===== src/rtl/cp0_unit_pkg.sv =====
// cp0_unit_pkg: shared constants for the coprocessor-0 responder.
//   CP0 register numbers as seen on the MFC0/MTC0 address ports, and the bit
//   positions of the SR/Cause fields that the unit implements.
package cp0_unit_pkg;

    localparam logic [4:0] CP0_REG_SR    = 5'd12;
    localparam logic [4:0] CP0_REG_CAUSE = 5'd13;
    localparam logic [4:0] CP0_REG_EPC   = 5'd14;
    localparam logic [4:0] CP0_REG_PRID  = 5'd15;

    localparam int unsigned IM_HI   = 15;
    localparam int unsigned IM_LO   = 10;
    localparam int unsigned EXL_BIT = 1;
    localparam int unsigned IE_BIT  = 0;

    localparam int unsigned HWINT_W = IM_HI - IM_LO + 1;

endpackage


===== src/rtl/cp0_unit_sync.sv =====
// cp0_unit_sync: multi-flop synchroniser for the external interrupt lines.
//   clk    : system clock, rising edge
//   rst_n  : asynchronous active-low reset, clears every stage
//   d_i    : asynchronous input lines
//   q_o    : synchronised lines, SYNC_STAGES clocks behind d_i
module cp0_unit_sync #(
    parameter int unsigned SYNC_STAGES = 2,
    parameter int unsigned WIDTH       = 6
) (
    input  logic             clk,
    input  logic             rst_n,
    input  logic [WIDTH-1:0] d_i,
    output logic [WIDTH-1:0] q_o
);

    logic [SYNC_STAGES-1:0][WIDTH-1:0] stage_q;

    always_ff @(posedge clk or negedge rst_n) begin
        if (!rst_n) begin
            stage_q <= '0;
        end else begin
            stage_q <= {stage_q[SYNC_STAGES-2:0], d_i};
        end
    end

    assign q_o = stage_q[SYNC_STAGES-1];

endmodule


===== src/rtl/cp0_unit.sv =====
// cp0_unit: coprocessor-0 responder for the 5-stage MIPS pipeline.
//   Holds SR (IM/EXL/IE), Cause (IP), EPC and PRId; synchronises HWInt and
//   raises a one-cycle registered interrupt request to the fetch-stage control.
//   clk, rst_n : clock (rising edge), asynchronous active-low reset
//   A1 / DOut  : MFC0 read address / combinational read data
//   A2/DIn/We  : MTC0 write address / data / enable
//   PC         : victim word address captured on EPCWr
//   HWInt      : asynchronous active-high interrupt lines
//   EPCWr, EXLSet, EXLClr : control strobes (EPC capture, entry, ERET)
//   IntReq     : interrupt request pulse
//   EPC        : saved return word address
module cp0_unit
    import cp0_unit_pkg::*;
#(
    parameter logic [31:0] PRID_VAL    = 32'h4A57_0001,
    parameter int unsigned SYNC_STAGES = 2
) (
    input  logic        clk,
    input  logic        rst_n,
    input  logic [4:0]  A1,
    input  logic [4:0]  A2,
    input  logic [31:0] DIn,
    input  logic        We,
    input  logic [29:0] PC,
    input  logic [5:0]  HWInt,
    input  logic        EPCWr,
    input  logic        EXLSet,
    input  logic        EXLClr,
    output logic        IntReq,
    output logic [29:0] EPC,
    output logic [31:0] DOut
);

    logic [HWINT_W-1:0] hw_s;

    logic [HWINT_W-1:0] im_q, im_d;
    logic               exl_q, exl_d;
    logic               ie_q, ie_d;
    logic [HWINT_W-1:0] ip_q;
    logic [29:0]        epc_q, epc_d;
    logic               intreq_q, intreq_d;
    logic               armed_q, armed_d;
    logic               int_cond;
    logic               wr_sr, wr_epc;

    cp0_unit_sync #(
        .SYNC_STAGES (SYNC_STAGES),
        .WIDTH       (HWINT_W)
    ) u_sync (
        .clk   (clk),
        .rst_n (rst_n),
        .d_i   (HWInt),
        .q_o   (hw_s)
    );

    assign wr_sr  = We && (A2 == CP0_REG_SR);
    assign wr_epc = We && (A2 == CP0_REG_EPC);

    assign int_cond = (|(ip_q & im_q)) & ie_q & ~exl_q;

    always_comb begin
        im_d  = im_q;
        ie_d  = ie_q;
        exl_d = exl_q;
        epc_d = epc_q;

        if (wr_sr) begin
            im_d  = DIn[IM_HI:IM_LO];
            ie_d  = DIn[IE_BIT];
            exl_d = DIn[EXL_BIT];
        end
        if (EXLSet) begin
            exl_d = 1'b1;
        end else if (EXLClr) begin
            exl_d = 1'b0;
        end

        if (EPCWr) begin
            epc_d = PC;
        end else if (wr_epc) begin
            epc_d = DIn[31:2];
        end

        // armed drops after a pulse that control ignored, and only returns once
        // the condition has gone away or an ERET happens, so an unanswered
        // request is never repeated on a steady level.
        armed_d = armed_q;
        if (!int_cond || EXLClr) begin
            armed_d = 1'b1;
        end else if (intreq_q) begin
            armed_d = 1'b0;
        end

        intreq_d = int_cond & armed_q & ~intreq_q & ~EXLSet;
    end

    always_ff @(posedge clk or negedge rst_n) begin
        if (!rst_n) begin
            im_q     <= '0;
            exl_q    <= 1'b0;
            ie_q     <= 1'b0;
            ip_q     <= '0;
            epc_q    <= '0;
            intreq_q <= 1'b0;
            armed_q  <= 1'b1;
        end else begin
            im_q     <= im_d;
            exl_q    <= exl_d;
            ie_q     <= ie_d;
            ip_q     <= hw_s;
            epc_q    <= epc_d;
            intreq_q <= intreq_d;
            armed_q  <= armed_d;
        end
    end

    // Reads see registered state only: an MFC0 alongside an MTC0 to the same
    // register returns the pre-write value.
    always_comb begin
        DOut = '0;
        case (A1)
            CP0_REG_SR:    DOut = {16'b0, im_q, 8'b0, exl_q, ie_q};
            CP0_REG_CAUSE: DOut = {16'b0, ip_q, 10'b0};
            CP0_REG_EPC:   DOut = {epc_q, 2'b00};
            CP0_REG_PRID:  DOut = PRID_VAL;
            default:       DOut = '0;
        endcase
    end

    assign IntReq = intreq_q;
    assign EPC    = epc_q;

endmodule


===== config.mk =====
export PLATFORM = asap7
export DESIGN_NAME = cp0_unit
export DESIGN_NICKNAME = d
export VERILOG_FILES = /design/src/rtl/cp0_unit_pkg.sv /design/src/rtl/cp0_unit_sync.sv /design/src/rtl/cp0_unit.sv
export SDC_FILE = /design/constraint.sdc
export NUM_CORES = 1
export LEC_CHECK = 0
export ABC_AREA = 1
export BUFFER_PORTS_ARGS = -buffer_cell BUFx4_ASAP7_75t_R
export CAP_MARGIN = 10
export CORE_MARGIN = 1.2
export CORE_UTILIZATION = 50
export CORNER = WC
export CTS_CLUSTER_SIZE = 8
export DETAILED_ROUTE_END_ITERATION = 7
export PLACE_DENSITY = 0.8
export SYNTH_ARGS = -nofsm -noshare
export SYNTH_HDL_FRONTEND = slang
export SYNTH_HIERARCHICAL = 1
export SYNTH_MINIMUM_KEEP_SIZE = 0
export SYNTH_SLANG_ARGS = --single-unit

===== constraint.sdc =====
# times in ps, capacitances in fF
create_clock -name clk -period 710 [get_ports clk]
set_input_delay 142 -clock clk [delete_from_list [all_inputs] [get_ports clk]]
set_output_delay 142 -clock clk [all_outputs]
set_load 10 [all_outputs]

===== asap7_excerpts/config.mk =====
# Some lines of asap7/config.mk
# A value set with ?= is a default, which the design's own settings replace.
export DONT_USE_CELLS          = *x1p*_ASAP7* *xp*_ASAP7*
export DONT_USE_CELLS          += SDF* ICG*
export PLACE_DENSITY ?= 0.60
export MIN_ROUTING_LAYER       ?= M2
export MIN_CLK_ROUTING_LAYER   ?= M4
export MAX_ROUTING_LAYER       ?= M7

===== asap7_excerpts/tech.lef =====
# Some lines of asap7/lef/asap7_tech_1x_201209.lef
LAYER M1
  TYPE ROUTING ;
  DIRECTION VERTICAL ;
  PITCH 0.036 ;
  WIDTH 0.018 ;
END M1
LAYER M2
  TYPE ROUTING ;
  DIRECTION HORIZONTAL ;
  WIDTH 0.018 ;
  PITCH 0.045 0.036 ;
END M2
LAYER M3
  TYPE ROUTING ;
  DIRECTION VERTICAL ;
  PITCH 0.036 ;
  WIDTH 0.018 ;
END M3
LAYER M4
  TYPE ROUTING ;
  DIRECTION HORIZONTAL ;
  PITCH 0.048 ;
  WIDTH 0.024 ;
END M4
LAYER M5
  TYPE ROUTING ;
  DIRECTION VERTICAL ;
  PITCH 0.048 ;
  WIDTH 0.024 ;
END M5
LAYER M6
  TYPE ROUTING ;
  DIRECTION HORIZONTAL ;
  PITCH 0.064 ;
  WIDTH 0.032 ;
END M6
LAYER M7
  TYPE ROUTING ;
  DIRECTION VERTICAL ;
  PITCH 0.064 ;
  WIDTH 0.032 ;
  TYPE ROUTING ;
  DIRECTION VERTICAL ;
END M7
# Some lines of asap7/lef/asap7sc7p5t_28_R_1x_220121a.lef
SITE asap7sc7p5t
  CLASS CORE ;
  SIZE 0.054 BY 0.270 ;
END asap7sc7p5t

===== asap7_excerpts/setRC.tcl =====
# Some lines of asap7/setRC.tcl
# Resistance in kohm and capacitance in fF, per um of wire. Final timing uses extracted values instead.
set_layer_rc -layer M2 -resistance 4.62311E-02 -capacitance 1.84542E-01
set_layer_rc -layer M3 -resistance 3.63251E-02 -capacitance 1.53955E-01
set_layer_rc -layer M4 -resistance 2.03083E-02 -capacitance 1.89434E-01
set_layer_rc -layer M5 -resistance 1.93005E-02 -capacitance 1.71593E-01
set_layer_rc -layer M6 -resistance 1.18619E-02 -capacitance 1.76146E-01
set_layer_rc -layer M7 -resistance 1.25311E-02 -capacitance 1.47030E-01
set_wire_rc -signal -resistance 3.23151E-02 -capacitance 1.73323E-01
set_wire_rc -clock -resistance 5.13971E-02 -capacitance 1.44549E-01

===== asap7_excerpts/cells.lib =====
/* Parts of the Liberty data used for synthesis and timing (excerpt, values as in the source).
   Cells: for some kinds of gate, the type with the most total area after synthesis of the first
   run. It also covers part of the worst setup path after synthesis of the first run. Some of that
   path's arcs have their delay table, in full. All files have the units and conditions of the
   first. Everything else is left out. */
/* asap7/lib/NLDM/asap7sc7p5t_AO_RVT_SS_nldm_211120.lib.gz */
library (asap7sc7p5t_AO_RVT_SS_nldm_211120) {
  delay_model : table_lookup;
  capacitive_load_unit (1,ff);
  leakage_power_unit : "1pW";
  time_unit : "1ps";
  voltage_unit : "1V";
  nom_temperature : 100;
  nom_voltage : 0.63;
  operating_conditions (PVT_0P63V_100C) {
    process : 1;
    temperature : 100;
    voltage : 0.63;
  }
  cell (AO21x1_ASAP7_75t_R) {
    area : 0.08748;
    leakage_power () {
      value : 1595.57;
    }
    pin (Y) {
      direction : output;
      function : "(A1 * A2) + (B)";
    }
    pin (A1) {
      direction : input;
      capacitance : 0.514506;
      rise_capacitance : 0.514506;
      fall_capacitance : 0.50706;
    }
    pin (A2) {
      direction : input;
      capacitance : 0.528252;
      rise_capacitance : 0.528014;
      fall_capacitance : 0.528252;
    }
    pin (B) {
      direction : input;
      capacitance : 0.529141;
      rise_capacitance : 0.525341;
      fall_capacitance : 0.529141;
    }
  }
}
/* asap7/lib/NLDM/asap7sc7p5t_INVBUF_RVT_SS_nldm_220122.lib.gz */
library (asap7sc7p5t_INVBUF_RVT_SS_nldm_211120) {
  lu_table_template (delay_template_7x7_x1) {
    variable_1 : input_net_transition;
    variable_2 : total_output_net_capacitance;
  }
  cell (BUFx3_ASAP7_75t_R) {
    area : 0.08748;
    pin (Y) {
      direction : output;
      function : "A";
      timing () {
        related_pin : "A";
        timing_sense : positive_unate;
        timing_type : combinational;
        cell_rise (delay_template_7x7_x1) {
          index_1 ("5, 10, 20, 40, 80, 160, 320");
          index_2 ("1.44, 2.88, 5.76, 11.52, 23.04, 46.08, 92.16");
          values ( \
            "21.6123, 25.3873, 32.0785, 44.7256, 69.5331, 118.873, 217.384", \
            "23.3848, 27.1437, 33.8478, 46.5008, 71.3093, 120.657, 219.173", \
            "27.1431, 30.8771, 37.5719, 50.2205, 75.0318, 124.384, 222.905", \
            "33.8486, 37.6256, 44.2903, 56.9299, 81.7746, 131.14, 229.669", \
            "43.5504, 47.4832, 54.324, 67.0602, 91.8163, 141.166, 239.709", \
            "57.0291, 61.3566, 68.4197, 81.1013, 105.991, 155.123, 253.688", \
            "75.1665, 80.082, 87.7301, 100.672, 125.284, 174.562, 273.628" \
          );
        }
      }
    }
    pin (A) {
      direction : input;
      capacitance : 0.587707;
      rise_capacitance : 0.587656;
      fall_capacitance : 0.587707;
    }
  }
}
/* asap7/lib/NLDM/asap7sc7p5t_SEQ_RVT_SS_nldm_220123.lib */
library (asap7sc7p5t_SEQ_RVT_SS_nldm_220123) {
  cell (DFFASRHQNx1_ASAP7_75t_R) {
    area : 0.37908;
    leakage_power () {
      value : 4004.39;
    }
    pin (QN) {
      direction : output;
      function : "IQN";
    }
    pin (CLK) {
      direction : input;
      capacitance : 0.433982;
      rise_capacitance : 0.433982;
      fall_capacitance : 0.433396;
    }
    pin (D) {
      direction : input;
      capacitance : 0.527811;
      rise_capacitance : 0.527811;
      fall_capacitance : 0.521693;
    }
    pin (RESETN) {
      direction : input;
      capacitance : 0.704025;
      rise_capacitance : 0.704025;
      fall_capacitance : 0.701066;
    }
    pin (SETN) {
      direction : input;
      capacitance : 1.02641;
      rise_capacitance : 1.02641;
      fall_capacitance : 1.0259;
    }
    ff (IQN,IQNN) {
      clear : "!SETN";
      clocked_on : "CLK";
      next_state : "!D";
      preset : "!RESETN";
    }
  }
}
/* asap7/lib/NLDM/asap7sc7p5t_SIMPLE_RVT_SS_nldm_211120.lib.gz */
library (asap7sc7p5t_SIMPLE_RVT_SS_nldm_211120) {
  lu_table_template (delay_template_7x7_x1) {
    variable_1 : input_net_transition;
    variable_2 : total_output_net_capacitance;
  }
  cell (AND2x2_ASAP7_75t_R) {
    area : 0.08748;
    leakage_power () {
      value : 2258.46;
    }
    pin (Y) {
      direction : output;
      function : "(A * B)";
    }
    pin (A) {
      direction : input;
      capacitance : 0.447496;
      rise_capacitance : 0.447496;
      fall_capacitance : 0.437154;
    }
    pin (B) {
      direction : input;
      capacitance : 0.490388;
      rise_capacitance : 0.489888;
      fall_capacitance : 0.490388;
    }
  }
  cell (NAND2x1_ASAP7_75t_R) {
    area : 0.08748;
    leakage_power () {
      value : 1019.9;
    }
    pin (Y) {
      direction : output;
      function : "(!A) + (!B)";
    }
    pin (A) {
      direction : input;
      capacitance : 0.924899;
      rise_capacitance : 0.924899;
      fall_capacitance : 0.89242;
    }
    pin (B) {
      direction : input;
      capacitance : 0.924444;
      rise_capacitance : 0.924352;
      fall_capacitance : 0.924444;
    }
  }
  cell (NOR2x1_ASAP7_75t_R) {
    area : 0.08748;
    leakage_power () {
      value : 1352.53;
    }
    pin (Y) {
      direction : output;
      function : "(!A * !B)";
      timing () {
        related_pin : "A";
        timing_sense : negative_unate;
        timing_type : combinational;
        cell_rise (delay_template_7x7_x1) {
          index_1 ("5, 10, 20, 40, 80, 160, 320");
          index_2 ("0.72, 1.44, 2.88, 5.76, 11.52, 23.04, 46.08");
          values ( \
            "13.9447, 18.5948, 27.7935, 46.1048, 82.6606, 155.765, 301.882", \
            "15.5768, 20.2614, 29.4979, 47.8339, 84.4189, 157.523, 303.64", \
            "18.4022, 23.1218, 32.4145, 50.7577, 87.365, 160.451, 306.575", \
            "22.2957, 27.9085, 37.6717, 56.067, 92.5607, 165.852, 312.005", \
            "26.8562, 33.9783, 45.6601, 66.0198, 102.768, 176.001, 321.897", \
            "31.4828, 40.9986, 56.349, 81.5461, 122.905, 196.282, 341.894", \
            "34.6355, 47.5962, 68.7047, 101.421, 152.659, 235.855, 382.04" \
          );
        }
      }
    }
    pin (A) {
      direction : input;
      capacitance : 0.940205;
      rise_capacitance : 0.913092;
      fall_capacitance : 0.940205;
    }
    pin (B) {
      direction : input;
      capacitance : 0.955654;
      rise_capacitance : 0.955654;
      fall_capacitance : 0.953931;
    }
  }
}

* Word-level counts from Yosys, hierarchy flattened
Index checks and enable logic that the tools add are counted.
** Storage, ports and cells
- Bits in registers :: 58
- Bits of input ports :: 84
** Cells by class
- Equality and inequality tests :: 6
- Multiplexer cells :: 8
- Bitwise logic cells :: 9
- Reductions and logical operators :: 8
** Operators with widths (number)
- case mux 32 bit (4 select lines) :: 1
- two-way mux 30 bit :: 2
- == test 5 x 4 -> 1 bit (second input constant) :: 6
- AND 6 bit :: 1
- OR reduction 6 bit :: 1
- AND 1 bit :: 5
- two-way mux 1 bit :: 5
- nonzero test 2 bit :: 2
- NOT 1 bit :: 3
- nonzero test 3 bit :: 1
- logical AND 1 bit :: 2
- logical NOT 1 bit :: 1
- logical OR 1 bit :: 1

* Depth between registers and ports, before layout
Gate-level depths: netlist of the first run.
- Word-level depth :: 7
- Mapped depth :: 6

* By module
The synthesis of the first run kept the hierarchy.
** Modules (own cells, without submodules)
- cp0_unit :: times used 1, cells each 378, area an instance 49.601 sq um, sequential area each 17.438 sq um
- cp0_unit_sync :: times used 1, cells each 31, area an instance 5.905 sq um, sequential area each 4.549 sq um

* Worst setup path after synthesis of the first run
No wires, ideal clock.
- Path kind :: input to output
- Start point :: input port A1[0]
- End point :: output port DOut[19]
- Arrival :: 354.0 ps
- Slack :: 214.0 ps
- Stages :: 4
- Buffers on the path :: 2
- Cells stage by stage :: NOR2x1 > BUFx3 > BUFx3 > AND3x1
** Between the ends
- Longest elaborated chain between the ends :: 2
** RTL lines
- start, declared :: line cp0_unit.sv:20 : input logic [4:0] A1,
- == test 5 x 4 -> 1 bit :: line cp0_unit.sv:121 : case (A1)
- case mux 32 bit (4 select lines) * :: line cp0_unit.sv:121
- end, declared :: line cp0_unit.sv:31 : output logic [31:0] DOut
Every way passes the cells marked *; elsewhere a longest branch is shown, timed or not.

* Worst setup path in the final report of the first run
- Start point :: input port A1[3]
- End point :: output port DOut[0]
The elaborated chain is that of the path after synthesis.

* Use of the excerpt's cells after synthesis of the first run
** Cells by type
- DFFASRHQNx1 :: number 58, total area 21.987 sq um
- NAND2x1 :: number 76, total area 6.648 sq um
- AO21x1 :: number 37, total area 3.237 sq um
- AND2x2 :: number 30, total area 2.624 sq um
- NOR2x1 :: number 17, total area 1.487 sq um
- BUFx3 :: number 3, total area 0.262 sq um
- types not in the excerpt (18) :: number 188, total area 19.260 sq um
- total :: number 409, total area 55.506 sq um

* Worst setup path after synthesis of the first run, arc by arc
No wires, ideal clock.
** Start of the path
- Path kind :: input to output
- Arrival at the input port :: 142.0 ps
** Arcs
- NOR2x1 :: pins A to Y, edge in and out fall to rise, input slew 0.0 ps, fanout 2, load capacitance 1.09 fF, cell delay 14.7 ps
- BUFx3 :: pins A to Y, edge in and out rise to rise, input slew 22.5 ps, fanout 10, load capacitance 10.47 fF, cell delay 48.8 ps
- BUFx3 :: pins A to Y, edge in and out rise to rise, input slew 55.3 ps, fanout 10, load capacitance 5.10 fF, cell delay 46.6 ps
- AND3x1 :: pins C to Y, edge in and out rise to rise, input slew 31.4 ps, fanout 1, load capacitance 10.00 fF, cell delay 101.9 ps
** At the end point
- Arrival :: 354.0 ps
- Required time :: 568.0 ps
- Slack :: 214.0 ps

==> results.yml, run 1 <==
run_status:
  status: "completed"
floorplanning:
  core_area_um2: 107
  num_rows: 38
  die_width_um: 12.9
  dieArea_um2: 167
  io_pins: 147
  fp.dieH_um: 12.9
  initial_core_util_pct: 51.6
worst_hold_path:
  hold_path_class: "primary input to register"
yosys:
  yosysWarnings: 33
  synth_flop_cell: "DFFASRHQNx1"
  yosys.area.top_type_share_pct: 39.6
  netlist_area_um2: 55.5
  yosys.area_share.simple_pct: 39.9
  synth.yosys.seq_area_share_pct: 39.6
  syn_avg_cell_area_um2: 0.136
  synth-xor-area-share_pct: 0
  synth_area_leader_cell: "DFFASRHQNx1"
  synth_comb_area_leader: "simple AND/OR/NAND/NOR gates"
  synth.top_cells.by_area: "DFFASRHQNx1, NAND2x1, NAND2x2"
  synthAdderAreaFrac_pct: 0
  synth-compound-area-share_pct: 9.48
  ys_async_sr_fraction_pct: 100
  syn_inst: 409
  ys_types: 24
  ys_seq_elements: 58
critical_path:
  crit_path_start: "A1[3]"
  reg2reg_to: "IntReq"
  cp-endpoint: "DOut[0]"
  reg2reg_slack_ps: 449
  crit_required_ps: 568
  cp-end-kind: "output pin"
  path_cells: "BUFx4 -> NAND2x1 -> NOR2x1 -> NAND2x1 -> OAI22x1 -> BUFx4"
  worstSetupPathType: "primary input to output pin"
  path_max_fanout: 13
  r2r_cells: 5
  cpPeakStageDelay_ps: 99
  cp.depth: 6
  slowest_stage: "NOR2x1"
  cp_top_family: "simple AND/OR/NAND/NOR gates"
  start_kind: "primary input"
  rr_startpoint: "im_q[3]"
  worstPathArrival_ps: 461
  cp_num_buf_inv: 2
timing:
  min_period_ps: 603
  slew_viol_final: 0
  worst_hold_slack_ps: 47.5
  fin_ws_ps: 107
  grt_setup_unrepaired: "false"
  fmax_mhz: 1660
  skew_ps: 7.46
  setup-tns-final_ps: 0
  worst_pin_slew_ps: 268
  post-route-period-util_pct: 84.9
  slew-limit-headroom_pct: 16.2
  setup_viol: 0
  finalHoldViolations: 0
drt:
  totalWireLength_um: 1240
  firstDrtPassIters: 3
  avgViaCountPerCell: 5.90
  post_drt_wl_per_cell_um: 1.81
  ant_nets: 0
  num_vias: 4025
  drc: 0
  drtIter0Drc: 120
place:
  pre_cts_slack_ps: 110
  dpl.cell_count: 666
  dp_hpwl_um: 970
  place_congestion: 0.543
  place_area_um2: 73.0
  io_buffers: 146
power:
  power.share.sequential_pct: 36.8
  p_per_area_nw_per_um2: 2780
  leakagePower_nw: 809
  switching_share_pct: 43.2
  p_sw_uw: 89.2
  vdd_ir_drop_max_mv: 1.38
  p_clk_share_pct: 22.6
  p_int_uw: 117
  combPwrFrac_pct: 40.6
finish:
  diodes: 0
  layout_commonest_cell: "BUFx4"
  mostFrequentLayoutCells: "BUFx4, NAND2x1, DFFASRHQNx1, TIEHIx1, AO21x1"
  final_cells: 682
  drive_gt1_share_pct: 44.7
  area_delta_synth_final_pct: 33.9
  design_area_um2: 74.3
  final_nets: 685
global_routing:
  grt.overflow.total: 0
  grt_first_pass_wirelength_um: 1960
  grt_pass1_vias: 4054
  grt_max_degree: 59
  grt_usage_pct: 9.13
clocking:
  cts_tree: "built"
  cts_hold_buf: 0
  cts_sinks: 58
  clk_latency_ps: 96
  postCtsSetupBuffers: 0
  cts_resized: 0
  numCtsBuffers: 9
  clk_pin_slew_worst_paths_ps: 55
  h-tree-depth: 3
  cts_max_path_buffers: 2
  cts_root_buf: "BUFx2"
job:
  drv_cap: 0
area by class of cell:
cell class / instances / area, um2
multi-input cells: 259 / 27.4
inverters: 65 / 3.57
flip-flops and latches: 58 / 22.0
well taps: 76 / 2.22
clock inverters: 7 / 0.656
fillers: 607 / 33.2
tie cells: 58 / 2.54
repair buffers: 150 / 15.3
clock buffers: 9 / 0.656
layer usage:
layer  track usage (%)  vias up  routed length (um)  part of all wire [%]
M1                   -     1566                   -                     -
M2                18.8     2111                 417                    34
M3                17.9      255                 574                    46
M4                4.41       93                 149                    12
M5                4.00        0                  93                   7.5
M6                   0        0                   0                     0
M7                   0        -                   0                     0
power groups by stage:
stage               Combinational, mW  Sequential, mW  Clock [mW]
floorplan                      0.0608          0.0771           0
global placement               0.0835          0.0778           0
detailed placement             0.0841          0.0780           0
CTS                            0.0844          0.0761      0.0472
global route                   0.0874          0.0766      0.0496
finish                         0.0839          0.0760      0.0467
cells in the mapped netlist, types with 8 or more instances:
master	count
NOR2x1	17
AO21x1	37
AOI21x1	12
INVx1	28
BUFx2	14
INVx2	24
AND3x1	16
NAND3x1	27
AND2x2	30
NAND2x2	31
NAND2x1	76
INVx3	13
BUFx6f	8
DFFASRHQNx1	58
through the flow:
stage | total power, mW | utilization [%]
after detailed placement | 0.162 | 67.9
after global routing | 0.214 | 69.2
final | 0.207 | 69.2
after CTS | 0.208 | 69.2
after floorplan | 0.138 | -
after global placement | 0.161 | 67.9
worst min-delay path by stage:
stage	startpoint	endpoint	cells past startpoint
2_1_floorplan	u_sync/stage_q[0]	u_sync/q_o[0]	1
3_5_place_dp	u_sync/q_o[0]	ip_q[0]	1
6_report	HWInt[5]	u_sync/stage_q[5]	1
5_1_grt	HWInt[1]	u_sync/stage_q[1]	1
4_1_cts	HWInt[5]	u_sync/stage_q[5]	1
3_3_place_gp	u_sync/q_o[1]	ip_q[1]	1
registers in the layout, indices dropped and copies added (netlist names):
name            count
EPC                30
im_q                6
ip_q                6
u_sync/q_o          6
u_sync/stage_q      6
IntReq              1
armed_q             1
exl_q               1
ie_q                1
logic make-up (layout without fill, tap and decap cells):
group                  after synthesis  count (layout)
and+or+nand+nor                    205             205
other                                2              58
DFF                                 58              58
AOI/OAI and AO/OA                   54              54
buffers and inverters               90             231
(Power assumes the default switching activity.)
==> inputs of run 2 (changes only) <==
--- a/config.mk
+++ b/config.mk
@@ -9,11 +9,11 @@
 export BUFFER_PORTS_ARGS = -buffer_cell BUFx4_ASAP7_75t_R
 export CAP_MARGIN = 10
 export CORE_MARGIN = 1.2
-export CORE_UTILIZATION = 50
+export CORE_UTILIZATION = 47
 export CORNER = WC
 export CTS_CLUSTER_SIZE = 8
 export DETAILED_ROUTE_END_ITERATION = 7
-export PLACE_DENSITY = 0.8
+export PLACE_DENSITY = 0.78
 export SYNTH_ARGS = -nofsm -noshare
 export SYNTH_HDL_FRONTEND = slang
 export SYNTH_HIERARCHICAL = 1
==> constraint.sdc (replaced) <==
# times in ps, capacitances in fF
create_clock -name clk -period 530 [get_ports clk]
set_input_delay 106 -clock clk [delete_from_list [all_inputs] [get_ports clk]]
set_output_delay 106 -clock clk [all_outputs]
set_load 10 [all_outputs]
==> results.yml, run 2 (synthesis results as in run 1) <==
clocking:
  clk_latency_ps: 93
  cts_hold_buf: 0
  h-tree-depth: 3
  cts_max_path_buffers: 2
  cts_resized: 0
  numCtsBuffers: 9
  postCtsSetupBuffers: 0
  cts_tree: "built"
  cts_sinks: 58
  clk_pin_slew_worst_paths_ps: 34
  cts_root_buf: "BUFx4"
critical_path:
  rr_startpoint: "im_q[2]"
  crit_required_ps: 424
  slowest_stage: "BUFx3"
  cp-end-kind: "output pin"
  path_max_fanout: 19
  reg2reg_slack_ps: 266
  worstPathArrival_ps: 371
  cpPeakStageDelay_ps: 59
  cp_num_buf_inv: 3
  start_kind: "primary input"
  worstSetupPathType: "primary input to output pin"
  cp.depth: 6
  path_cells: "BUFx4 -> AND3x4 -> BUFx3 -> NAND3x1 -> NAND3x1 -> BUFx4"
  reg2reg_to: "IntReq"
  r2r_cells: 5
  cp_top_family: "buffers and inverters"
power:
  p_per_area_nw_per_um2: 3840
  combPwrFrac_pct: 39.1
  power_uw: 289
  p_sw_uw: 121
  power.share.sequential_pct: 35.4
  leakagePower_nw: 825
  p_clk_share_pct: 25.5
  vdd_ir_drop_max_mv: 2.89
  switching_share_pct: 41.8
  p_int_uw: 167
timing:
  fin_ws_ps: 53.1
  setup-tns-final_ps: 0
  slew-limit-headroom_pct: 31.4
  worst_hold_slack_ps: 22.1
  grt_setup_unrepaired: "false"
  min_period_ps: 477
  setup_viol: 0
  fmax_mhz: 2100
  skew_ps: 5.98
  post-route-period-util_pct: 90.0
  slew_viol_final: 0
  worst_pin_slew_ps: 220
  finalHoldViolations: 0
finish:
  mostFrequentLayoutCells: "BUFx4, NAND2x1, DFFASRHQNx1, TIEHIx1, AO21x1"
  fillers: 621
  drive_gt1_share_pct: 45.3
  diodes: 0
  largest_reg_flops: 30
  final_nets: 691
  layout_commonest_cell: "BUFx4"
  area_delta_synth_final_pct: 35.3
global_routing:
  grt_first_pass_wirelength_um: 2030
  grt.overflow.total: 0
  grt_max_degree: 59
  grt_usage_pct: 9.03
  grt_pass1_vias: 4178
floorplanning:
  initial_core_util_pct: 48.8
  core_area_um2: 114
  dieArea_um2: 176
  fp.dieH_um: 13.3
  io_pins: 147
  die_width_um: 13.3
  num_rows: 39
worst_hold_path:
  hold_path_class: "primary input to register"
  min_from: "HWInt[0]"
  holdPathEnd: "u_sync/stage_q[0]"
  hold_path_depth: 1
place:
  pre_cts_slack_ps: 54.2
  dp_hpwl_um: 1000
  place_congestion: 0.555
  io_buffers: 146
run_status:
  status: "completed"
drt:
  num_vias: 4127
  totalWireLength_um: 1250
  avgViaCountPerCell: 5.98
  firstDrtPassIters: 3
  drtIter0Drc: 79
  post_drt_wl_per_cell_um: 1.81
  drc: 0
  ant_nets: 0
job:
  drv_cap: 0
-- run 2: per-layer routing --
layer | global-route usage (%) | wire length [um] | vias to the layer above
M4 | 3.74 | 122 | 111
M2 | 17.6 | 409 | 2171
M3 | 17.2 | 591 | 267
M6 | 0 | 0 | 0
M5 | 6.17 | 127 | 0
M7 | 0 | 0 | -
M1 | - | - | 1578
-- run 2: worst register-to-register path: cells and delay by family (launching register included) --
kind / cells / stage delay [ps]
AO/OA/AOI/OAI: 1 / 19
AND/OR/NAND/NOR: 4 / 104
flip-flops: 1 / 115
-- run 2: power groups by stage --
stage	logic [mW]	registers (mW)	clock network, mW
after floorplan	0.0813	0.103	0
after global placement	0.112	0.104	0
after detailed placement	0.113	0.104	0
after CTS	0.114	0.102	0.0749
after global routing	0.118	0.103	0.0784
final	0.113	0.102	0.0738
-- run 2: worst max-delay path by stage --
| stage | startpoint | to | slack [ps] |
|---|---|---|---|
| final | A1[2] | DOut[12] | 53 |
| after global routing | A1[2] | DOut[12] | 44 |
| after CTS | A1[2] | DOut[12] | 53 |
| after detailed placement | A1[2] | DOut[12] | 54 |
| after global placement | A1[2] | DOut[25] | 58 |
| after floorplan | A1[0] | DOut[19] | 106 |
-- run 2: final cells by class --
| cell class | instances | area (um2) | area share, % |
|---|---|---|---|
| Inverter | 65 | 3.57 | 4.76 |
| Tie cell | 58 | 2.54 | 3.38 |
| Clock buffer | 9 | 0.919 | 1.22 |
| Multi-Input combinational cell | 259 | 27.4 | 36.5 |
| Timing Repair Buffer | 156 | 15.8 | 21.0 |
| Tap cell | 78 | 2.27 | 3.03 |
| Sequential cell | 58 | 22.0 | 29.3 |
| Clock inverter | 7 | 0.656 | 0.873 |
-- run 2: per-stage QoR --
step                      util, %  instance area [um2]  instances
after floorplan                 -                 58.0        465
after global placement       64.7                 73.5        674
after detailed placement     64.7                 73.5        674
after CTS                    66.1                 75.1        690
after global routing         66.1                 75.1        690
final                        66.1                 75.1        690
